File: config.mk
export PLATFORM = asap7
export DESIGN_NAME = dec_scan_flat
export DESIGN_NICKNAME = d
export VERILOG_FILES = /design/src/rtl/dec_scan_if.sv /design/src/rtl/dec_scan.sv /design/src/flat_wrapper.sv
export SDC_FILE = /design/constraint.sdc
export NUM_CORES = 1
export LEC_CHECK = 0
export BUFFER_PORTS_ARGS = -buffer_cell BUFx4_ASAP7_75t_R
export CORE_UTILIZATION = 40
export CORNER = WC
export DETAILED_ROUTE_END_ITERATION = 7
export PLACE_DENSITY = 0.76
export SLEW_MARGIN = 20
export SYNTH_ARGS = -nofsm -noshare
export SYNTH_HDL_FRONTEND = slang
export SYNTH_SLANG_ARGS = --single-unit
File: constraint.sdc
# times in ps, capacitances in fF
create_clock -name clk -period 470 [get_ports clk]
set_input_delay 141 -clock clk [delete_from_list [all_inputs] [get_ports clk]]
set_output_delay 141 -clock clk [all_outputs]
set_load 1 [all_outputs]
File: src/rtl/dec_scan_if.sv
// Bus bundle for dec_scan: enable/mode/address in, registered one-hot strobe and scan status out.
interface dec_scan_if #(
  parameter int unsigned N = 3
);
  logic              E;
  logic              mode;
  logic [N-1:0]      A;
  logic [(1<<N)-1:0] Y;
  logic [N-1:0]      idx;
  logic              wrap;

  modport master (output E, mode, A, input Y, idx, wrap);
  modport slave  (input E, mode, A, output Y, idx, wrap);
endinterface

File: src/rtl/dec_scan.sv
// Registered N-to-2^N one-hot decoder with an auto-scan mode that strobes every line
// for DWELL enabled clocks in turn.
module dec_scan #(
  parameter int unsigned N     = 3,
  parameter int unsigned DWELL = 4
) (
  input  logic     clk,
  input  logic     rst_n,
  dec_scan_if.slave bus
);
  localparam int unsigned W    = 1 << N;
  localparam int unsigned CntW = (DWELL > 1) ? $clog2(DWELL) : 1;
  localparam logic [CntW-1:0] CntMax = CntW'(DWELL - 1);

  typedef enum logic {StAddr, StScan} state_e;

  state_e          r_state, w_state;
  logic [N-1:0]    r_idx, w_idx;
  logic [CntW-1:0] r_cnt, w_cnt;
  logic [W-1:0]    r_y, w_y;
  logic            r_wrap, w_wrap;

  always_ff @(posedge clk) begin
    if (!rst_n) begin
      r_state <= StAddr;
      r_idx   <= '0;
      r_cnt   <= '0;
      r_y     <= '0;
      r_wrap  <= 1'b0;
    end else begin
      r_state <= w_state;
      r_idx   <= w_idx;
      r_cnt   <= w_cnt;
      r_y     <= w_y;
      r_wrap  <= w_wrap;
    end
  end

  always_comb begin
    w_state = bus.mode ? StScan : StAddr;
    w_idx   = r_idx;
    w_cnt   = r_cnt;
    w_wrap  = 1'b0;
    if (!bus.mode) begin
      w_idx = bus.A;
      w_cnt = '0;
    end else if (r_state == StAddr) begin
      // Entry edge is the first dwell cycle of the current index.
      w_cnt = '0;
    end else if (bus.E) begin
      if (r_cnt == CntMax) begin
        w_cnt  = '0;
        w_idx  = r_idx + 1'b1;
        w_wrap = (r_idx == {N{1'b1}});
      end else begin
        w_cnt = r_cnt + 1'b1;
      end
    end
    w_y = bus.E ? (W'(1) << w_idx) : '0;
  end

  assign bus.Y    = r_y;
  assign bus.idx  = r_idx;
  assign bus.wrap = r_wrap;
endmodule

File: src/flat_wrapper.sv
// flat-port wrapper written by rule: the top's interface ports become plain ports
module dec_scan_flat 
#(
  parameter int unsigned N     = 3,
  parameter int unsigned DWELL = 4
)
  (clk, rst_n, bus_E, bus_mode, bus_A, bus_Y, bus_idx, bus_wrap);
  dec_scan_if #(.N(N)) bus_i ();
  input  logic clk;
  input  logic rst_n;
  input wire logic [$bits(bus_i.E)-1:0] bus_E;
  input wire logic [$bits(bus_i.mode)-1:0] bus_mode;
  input wire logic [$bits(bus_i.A)-1:0] bus_A;
  output wire logic [$bits(bus_i.Y)-1:0] bus_Y;
  output wire logic [$bits(bus_i.idx)-1:0] bus_idx;
  output wire logic [$bits(bus_i.wrap)-1:0] bus_wrap;
  assign bus_i.E = bus_E;
  assign bus_i.mode = bus_mode;
  assign bus_i.A = bus_A;
  assign bus_Y = bus_i.Y;
  assign bus_idx = bus_i.idx;
  assign bus_wrap = bus_i.wrap;
  dec_scan #(.N(N), .DWELL(DWELL)) u_core (.clk(clk), .rst_n(rst_n), .bus(bus_i));
endmodule
==> results_dict.tcl, run 1 <==
set metrics [dict create \
    outcome "completed" \
    leakagePower_nw 180 \
    drtIter0Drc 2 \
    p_int_w 0.0000472 \
    peakVddDrop_v 0.00205 \
    avgViaCountPerCell 5.26 \
    grt_util_all_layers_pct 4.48 \
    synthAdderAreaFrac_pct 0 \
    fin_ws_ps 77.4 \
    yosys_most_used_dff "DFFHQNx1" \
    ant_nets 0 \
    netlist-cell-type-count 25 \
    wl_per_cell_um 1.22 \
    port_buffers 18 \
    netlist_instances 82 \
    hold_path_class "reg2reg" \
    synth_comb_area_leader "simple AND/OR/NAND/NOR gates" \
    synth_top_area_share_pct 42.7 \
    skew_ps 4.74 \
    ctsHoldBuffers 0 \
    core_area_sq_um 24.4 \
    p_comb_share_pct 13.9 \
    nets 108 \
    fin_crit_ps 393 \
    p_sw_w 0.0000138 \
    rsz0062_at_grt "no" \
    clkSlewWorstSetupHoldPaths_ps 42 \
    die_w_um 7.06 \
    async_flop_share_pct 0 \
    cts_setup_buffers 0 \
    max_cap_viol_count 0 \
    die_area_sq_um 49.9 \
    syn_area_sq_um 10.3 \
    n_antenna_cell 0 \
    netlist_top_cells_area "DFFHQNx1 (43%), AND2x2 (8.5%), INVx1 (8.5%)" \
    crit_arrival_ps 436 \
    grt_max_degree 10 \
    relSlewSlack_pct 77.4 \
    grt_pass1_vias 698 \
    dp_hpwl_um 138 \
    ff_latch_area_sq_um 4.37 \
    slew_viol_final 0 \
    grt_overflow 0 \
    synth_seq_cells 15 \
    p_sw_share_pct 22.5 \
    htreeDepth 1 \
    numCtsBuffers 3 \
    ys_warn_count 1 \
    p_per_area_nw_per_um2 4650 \
    remaining_drc_errors 0 \
    synth_seq_area_share_pct 42.7 \
    crit_type "reg2reg" \
    fillCellCount 132 \
    setup_viol 0 \
    drt_pass1_iterations 2 \
    cp-start-kind "register" \
    cp_max_fo 5 \
    numClockSinks 15 \
    syn_nets 89 \
    dp.cells 132 \
    cts_tree "done" \
    tns_ps 0 \
    initial_core_util_pct 42.0 \
    drive_above_1_share_pct 44.0 \
    clkPwrFrac_pct 35.3 \
    post_cts_resized 0 \
    vias 716 \
    multiInputGateArea_sq_um 4.48 \
    worst_pin_slew_ps 72.3 \
    sequentialPowerShare_pct 50.8 \
    grt_pass1_wl_um 278 \
    hold_viol 0 \
    synth_compound_area_share_pct 12.9 \
    end_kind "register" \
    cts_root_buf "BUFx2" \
    synth-xor-area-share_pct 4.98 \
    fmax_mhz 2550 \
    place_ws_ps 24.8 \
    clockBufferDepth 2 \
    gp_congestion 0.461 \
    fin_cells 136 \
    cp.required_ps 514 \
    min_period_over_period_pct 83.5 \
    die_h_um 7.06 \
    rows 18 \
    synth-simple-area-share_pct 25.7 \
    wl_um 166 \
    io_pins 19 \
    synth.avg_cell_area_sq_um 0.125 \
    clk_latency_ps 63 \
    synthToLayoutAreaGrowth_pct 28.3 \
    synth_area_leader_cell "DFFHQNx1" \
]
==> kinds of logic (layout without fill, tap and decap cells) <==
family / after synthesis / count (layout)
xor gates and xnor gates: 3 / 3
DFF: 15 / 15
buffers and inverters: 26 / 44
and+or+nand+nor: 27 / 27
AOI/OAI and AO/OA: 11 / 11
==> per-layer routing <==
metal	routed length (um)	vias to the layer above	track usage (%)
M1	-	296	-
M6	0	0	0
M4	17	13	2.09
M2	57	365	8.14
M5	11	0	2.73
M7	0	-	0
M3	81	42	9.06
==> final timing paths <==
| kind | from | endpoint | slack, ps | depth (start not counted) |
|---|---|---|---|---|
| setup / recovery | u_core.bus.idx[0]$_SDFF_PN0_ | u_core.bus.Y[5]$_SDFF_PN0_ | 77 | 5 |
| hold / removal | u_core.bus.idx[2]$_SDFF_PN0_ | u_core.bus.wrap$_SDFF_PN0_ | 89 | 2 |
| setup reg to reg | u_core.bus.idx[0]$_SDFF_PN0_ | u_core.bus.Y[5]$_SDFF_PN0_ | 77 | 5 |
| hold reg to reg | u_core.bus.idx[2]$_SDFF_PN0_ | u_core.bus.wrap$_SDFF_PN0_ | 89 | 2 |
==> stage by stage <==
stage	power [W]	area [sq um]	util, %	hold slack (ps)
3_5_place_dp	0.0000408	12.7	52.2	91.1
2_1_floorplan	0.0000385	10.2	-	87.2
3_3_place_gp	0.0000407	12.7	52.2	93.3
6_report	0.0000612	13.2	53.9	88.6
5_1_grt	0.0000625	13.2	53.9	95.4
4_1_cts	0.0000615	13.2	53.9	86.9
==> registers in the layout (all words and copies together), names as in the netlist <==
| signal | flops |
|---|---|
| u_core.bus.Y | 8 |
| u_core.r_state | 1 |
| u_core.bus.wrap | 1 |
| u_core.r_cnt | 2 |
| u_core.bus.idx | 3 |
==> cells in the mapped netlist (2+ instances only) <==
cell type,number
AO21x1,4
XNOR2x1,2
INVx2,2
AO32x1,3
AND4x2,4
BUFx2,2
INVx1,20
OR2x2,2
OR4x1,2
DFFHQNx1,15
AND3x1,3
AND2x2,10
==> placed cells by master, fill, tap and decap left out <==
cell type	synthesis	layout
BUFx2	2	3
BUFx10	0	1
AND4x1	1	1
AND4x2	4	4
OR2x2	2	2
BUFx4	0	18
AND2x2	10	10
AO21x1	4	4
AND2x4	1	1
INVx1	20	20
OR4x1	2	2
AOI211x1	1	1
AND5x1	1	1
XNOR2x2	1	1
AND3x1	3	3
OA31x2	1	1
OR5x1	1	1
AO32x1	3	3
AO22x1	1	1
NAND2x1	1	1
AO21x2	1	1
DFFHQNx1	15	15
OR3x1	1	1
INVx2	2	2
XNOR2x1	2	2
==> worst max-delay path, cell delays in order, from the launching register on <==
cell and delay (ps):
DFFHQNx1 104, OR2x2 47, OR5x1 89, XNOR2x1 30, AO21x2 48, AND4x2 54
==> final cells by class <==
type	count	share of cell area, %
repair buffers	18	14.0
inverters	22	7.54
multi-input cells	41	34.0
flip-flops and latches	15	33.3
well taps	36	7.98
clock buffers	4	3.22
==> power groups by stage <==
stage                       logic, W  registers (W)  clock network, W
after CTS                 0.00000854      0.0000311         0.0000219
final                     0.00000852      0.0000311         0.0000216
after detailed placement  0.00000852      0.0000323                 0
after global routing      0.00000893      0.0000311         0.0000225
after floorplan           0.00000629      0.0000322                 0
after global placement    0.00000843      0.0000323                 0
Note: power is estimated with default switching activity, not from simulation.
==> run 2: changes to the inputs <==
==> constraint.sdc (replaced) <==
# times in ps, capacitances in fF
create_clock -name clk -period 390 [get_ports clk]
set_input_delay 117 -clock clk [delete_from_list [all_inputs] [get_ports clk]]
set_output_delay 117 -clock clk [all_outputs]
set_load 1 [all_outputs]
==> results_dict.tcl, run 2 (synthesized netlist as in run 1, its figures left out) <==
set metrics [dict create \
    grt_max_degree 10 \
    wl_um 175 \
    grt-busiest-layer "M3" \
    numClockSinks 15 \
    p_comb_share_pct 15.0 \
    die_h_um 7.06 \
    cp.required_ps 273 \
    grt_pass1_vias 718 \
    crit_arrival_ps 262 \
    relSlewSlack_pct 77.1 \
    hold_viol 0 \
    cts_root_buf "BUFx2" \
    fin_crit_ps 379 \
    dp_hpwl_um 146 \
    initial_core_util_pct 42.0 \
    m2_usage_pct 9.19 \
    p_per_area_nw_per_um2 5480 \
    cp-start-kind "register" \
    ctsHoldBuffers 0 \
    vias 714 \
    grt_util_all_layers_pct 4.72 \
    hold_path_class "reg2reg" \
    worstPathCellList "BUFx2 -> INVx1 -> BUFx4" \
    synthToLayoutAreaGrowth_pct 32.9 \
    die_area_sq_um 49.9 \
    end_kind "output port" \
    outcome "completed" \
    avgViaCountPerCell 5.03 \
    rows 18 \
    n_antenna_cell 0 \
    grt_overflow 0 \
    grt_pass1_wl_um 303 \
    cts_tree "done" \
    slowest_delay_ps 88 \
    ant_nets 0 \
    setup_viol 0 \
    clk_latency_ps 65 \
    port_buffers 18 \
    drive_above_1_share_pct 47.2 \
    htreeDepth 1 \
    die_w_um 7.06 \
    crit_type "reg2out" \
    nets 114 \
    io_pins 19 \
    layout_commonest_cell "INVx1" \
    drt_pass1_iterations 2 \
    cp_max_fo 4 \
    fmax_mhz 2640 \
    wl_per_cell_um 1.23 \
    cts_setup_buffers 0 \
    clkPwrFrac_pct 35.1 \
    worst_pin_slew_ps 73.4 \
    largest_reg_flops 8 \
    m3_usage_pct 9.76 \
    clockBufferDepth 2 \
    place_ws_ps -16.5 \
    final_cell_mix "INVx1 (20), BUFx4 (18), DFFHQNx1 (15), AND2x2 (10), BUFx2 (8)" \
    finalPower_w 0.0000746 \
    min_period_over_period_pct 97.2 \
    clkSlewWorstSetupHoldPaths_ps 40 \
    critical_path.top_delay_family "buffers and inverters" \
    core_area_sq_um 24.4 \
    rsz0062_at_grt "no" \
    cp_slowest_cell "DFFHQNx1" \
    skew_ps 6.53 \
    sequentialPowerShare_pct 49.9 \
    numCtsBuffers 3 \
    slew_viol_final 0 \
    gp_congestion 0.472 \
    use_m4_pct 1.59 \
    post_cts_resized 0 \
    leakagePower_nw 188 \
    p_int_w 0.0000574 \
    peakVddDrop_v 0.00189 \
    p_sw_w 0.0000170 \
    max_cap_viol_count 0 \
    p_sw_share_pct 22.8 \
    fin_ws_ps 11.0 \
    path_buf_inv 3 \
    remaining_drc_errors 0 \
    drtIter0Drc 11 \
    hold-worst-slack_ps 91.7 \
]
run 2: cell types whose count changed in the layout (fill, tap and decap cells not counted), sizes merged:
cell / previous run / this run
BUF: 22 / 28
run 2: power by group through the flow:
stage / sequential, W / combinational [W] / clock (W)
after global placement: 0.0000387 / 0.0000111 / 0
after CTS: 0.0000372 / 0.0000112 / 0.0000263
after detailed placement: 0.0000387 / 0.0000112 / 0
after global routing: 0.0000373 / 0.0000117 / 0.0000272
after floorplan: 0.0000388 / 0.00000796 / 0
final: 0.0000372 / 0.0000112 / 0.0000262
run 2: cell type report:
cell class	instances	area, sq um
inverters	22	1.01
fillers	136	10.8
repair buffers	24	2.29
well taps	36	1.05
multi-input cells	41	4.48
clock buffers	4	0.423
flip-flops and latches	15	4.37
run 2: stage by stage:
step | TNS (ps) | area, sq um | std cells | util, %
after CTS | 0 | 13.6 | 142 | 55.8
after global placement | -73.1 | 13.2 | 138 | 54.1
final | 0 | 13.6 | 142 | 55.8
after floorplan | 0 | 10.4 | 82 | -
after detailed placement | -94.8 | 13.2 | 138 | 54.1
after global routing | 0 | 13.6 | 142 | 55.8
run 2: final timing paths:
path | startpoint | to | slack (ps) | depth (start not counted)
hold reg to reg | u_core.bus.idx[2]$_SDFF_PN0_ | u_core.bus.wrap$_SDFF_PN0_ | 92 | 2
hold / removal | u_core.bus.idx[2]$_SDFF_PN0_ | u_core.bus.wrap$_SDFF_PN0_ | 92 | 2
setup reg to reg | u_core.bus.idx[1]$_SDFF_PN0_ | u_core.bus.Y[7]$_SDFF_PN0_ | 29 | 5
setup / recovery | u_core.bus.idx[1]$_SDFF_PN0_ | bus_idx[1] | 11 | 3
run 2: worst min-delay path, delay by kind of cell, from the launching register on:
kind	cells	cell delay [ps]
buffers and inverters	1	10
DFF	1	81
and+or+nand+nor	1	27
run 2: metal layers:
| metal | share of wire (%) | wire, um |
|---|---|---|
| M2 | 37 | 65 |
| M3 | 50 | 88 |
| M4 | 7.4 | 13 |
| M5 | 4.6 | 8 |
| M6 | 0 | 0 |
| M7 | 0 | 0 |
==> run 3: changes to the inputs <==
--- a/config.mk
+++ b/config.mk
@@ -6,10 +6,11 @@
 export NUM_CORES = 1
 export LEC_CHECK = 0
 export BUFFER_PORTS_ARGS = -buffer_cell BUFx4_ASAP7_75t_R
-export CORE_UTILIZATION = 40
+export CORE_UTILIZATION = 52
 export CORNER = WC
 export DETAILED_ROUTE_END_ITERATION = 7
-export PLACE_DENSITY = 0.76
+export GPL_ROUTABILITY_DRIVEN = 0
+export PLACE_DENSITY = 0.9
 export SLEW_MARGIN = 20
 export SYNTH_ARGS = -nofsm -noshare
 export SYNTH_HDL_FRONTEND = slang
==> results_dict.tcl, run 3 (synthesized netlist as in run 1, its figures left out) <==
set metrics [dict create \
    vias 751 \
    reg2reg_from "u_core.bus.idx[1]$_SDFF_PN0_" \
    remaining_drc_errors 0 \
    cts_root_buf "BUFx2" \
    largest_reg_flops 8 \
    ff_latch_area_sq_um 4.37 \
    fin_util_pct 70.8 \
    clk_latency_ps 64 \
    place_ws_ps -17.3 \
    numCtsBuffers 3 \
    cp_slowest_cell "DFFHQNx1" \
    worst_pin_slew_ps 68.9 \
    p_sw_w 0.0000165 \
    clkSlewWorstSetupHoldPaths_ps 40 \
    relSlewSlack_pct 78.5 \
    grt_max_degree 10 \
    hp-start "u_core.bus.idx[2]$_SDFF_PN0_" \
    min_period_over_period_pct 93.8 \
    worstPathCellList "BUFx2 -> INVx2 -> BUFx4" \
    fin_cells 138 \
    crit_cells 3 \
    drt_pass1_iterations 3 \
    hold_path_class "reg2reg" \
    peakVddDrop_v 0.00197 \
    wl_per_cell_um 1.33 \
    n_antenna_cell 0 \
    rsz0062_at_grt "no" \
    wl_um 184 \
    worst_r2r_path_depth 5 \
    p_comb_share_pct 16.9 \
    outcome "completed" \
    path_buf_inv 3 \
    htreeDepth 1 \
    max_cap_viol_count 0 \
    hold-worst-slack_ps 93.8 \
    cp-start-kind "register" \
    fmax_mhz 2730 \
    fin_crit_ps 366 \
    cp-endpoint "bus_idx[1]" \
    finalPower_w 0.0000677 \
    port_buffers 18 \
    skew_ps 4.77 \
    multiInputGateArea_sq_um 4.48 \
    drive_above_1_share_pct 48.1 \
    fillCellCount 102 \
    ant_nets 0 \
    hold_viol 0 \
    clkPwrFrac_pct 28.1 \
    leakagePower_nw 184 \
    p_per_area_nw_per_um2 5070 \
    grt_pass1_wl_um 304 \
    die_h_um 6.44 \
    fin_ws_ps 24.2 \
    setup_viol 0 \
    r2r_slack_ps 27 \
    layout_commonest_cell "INVx1" \
    core_area_sq_um 18.9 \
    rows 16 \
    die_area_sq_um 41.5 \
    clockBufferDepth 2 \
    r2r_end "u_core.bus.Y[6]$_SDFF_PN0_" \
    final_cell_mix "INVx1 (19), BUFx4 (18), DFFHQNx1 (15), AND2x2 (10), BUFx2 (10)" \
    nets 114 \
    numClockSinks 15 \
    grt_pass1_vias 758 \
    avgViaCountPerCell 5.44 \
    cts_tree "done" \
    crit_arrival_ps 249 \
    die_w_um 6.44 \
    p_int_w 0.0000511 \
    crit_start "u_core.bus.idx[1]$_SDFF_PN0_" \
    critical_path.top_delay_family "buffers and inverters" \
    sequentialPowerShare_pct 55.0 \
    grt_overflow 0 \
    end_kind "output port" \
    p_sw_share_pct 24.3 \
    drtIter0Drc 22 \
    grt_util_all_layers_pct 5.92 \
    dp_hpwl_um 153 \
    slowest_delay_ps 86 \
    io_pins 19 \
    dp.cells 134 \
    slew_viol_final 0 \
    initial_core_util_pct 54.2 \
    crit_type "reg2out" \
    cp.required_ps 273 \
    cp_max_fo 4 \
    synthToLayoutAreaGrowth_pct 30.4 \
]
run 3: routing by layer:
metal  part of all wire [%]  track usage [%]  wire (um)  up-vias
M2                       30             9.67         55      375
M6                        0                0          0        0
M3                       51             12.7         93       55
M7                        0                0          0        -
M4                       11             2.02         20       13
M5                      7.6             4.66         14        0
M1                        -                -          -      308
run 3: worst min-delay path by stage:
stage                                               to  cells after the start
after floorplan             u_core.bus.wrap$_SDFF_PN0_                      2
after global placement      u_core.bus.wrap$_SDFF_PN0_                      2
after detailed placement    u_core.bus.wrap$_SDFF_PN0_                      2
after CTS                   u_core.bus.wrap$_SDFF_PN0_                      2
after global routing      u_core.bus.idx[1]$_SDFF_PN0_                      2
final                       u_core.bus.wrap$_SDFF_PN0_                      2
run 3: worst register-to-register path: stages, from the launching register on:
cell,delay [ps]
DFFHQNx1,86
OR2x2,44
OR5x1,82
XNOR2x1,32
AO21x2,46
AND4x2,52
run 3: final cells by class:
type / instances / area share [%]
flip-flops and latches: 15 / 32.7
well taps: 32 / 6.98
multi-input cells: 41 / 33.5
clock buffers: 4 / 2.18
repair buffers: 24 / 17.0
inverters: 22 / 7.63
run 3: stage by stage:
step,setup TNS [ps],area (sq um)
2_1_floorplan,0,10.4
3_3_place_gp,-50.4,13.1
3_5_place_dp,-91.9,13.1
4_1_cts,0,13.4
5_1_grt,0,13.4
6_report,0,13.4
run 3: what timing repair did:
item,CTS,global route
hold buffers,0,0
endpoints found under the setup margin,0,1
resized for setup,0,1
setup buffers,0,0
run 3: power by group through the flow:
stage | combinational [W] | clock, W | sequential, W
after floorplan | 0.00000796 | 0 | 0.0000388
after global placement | 0.0000111 | 0 | 0.0000387
after detailed placement | 0.0000113 | 0 | 0.0000387
after CTS | 0.0000114 | 0.0000191 | 0.0000373
after global routing | 0.0000119 | 0.0000207 | 0.0000373
final | 0.0000114 | 0.0000190 | 0.0000373
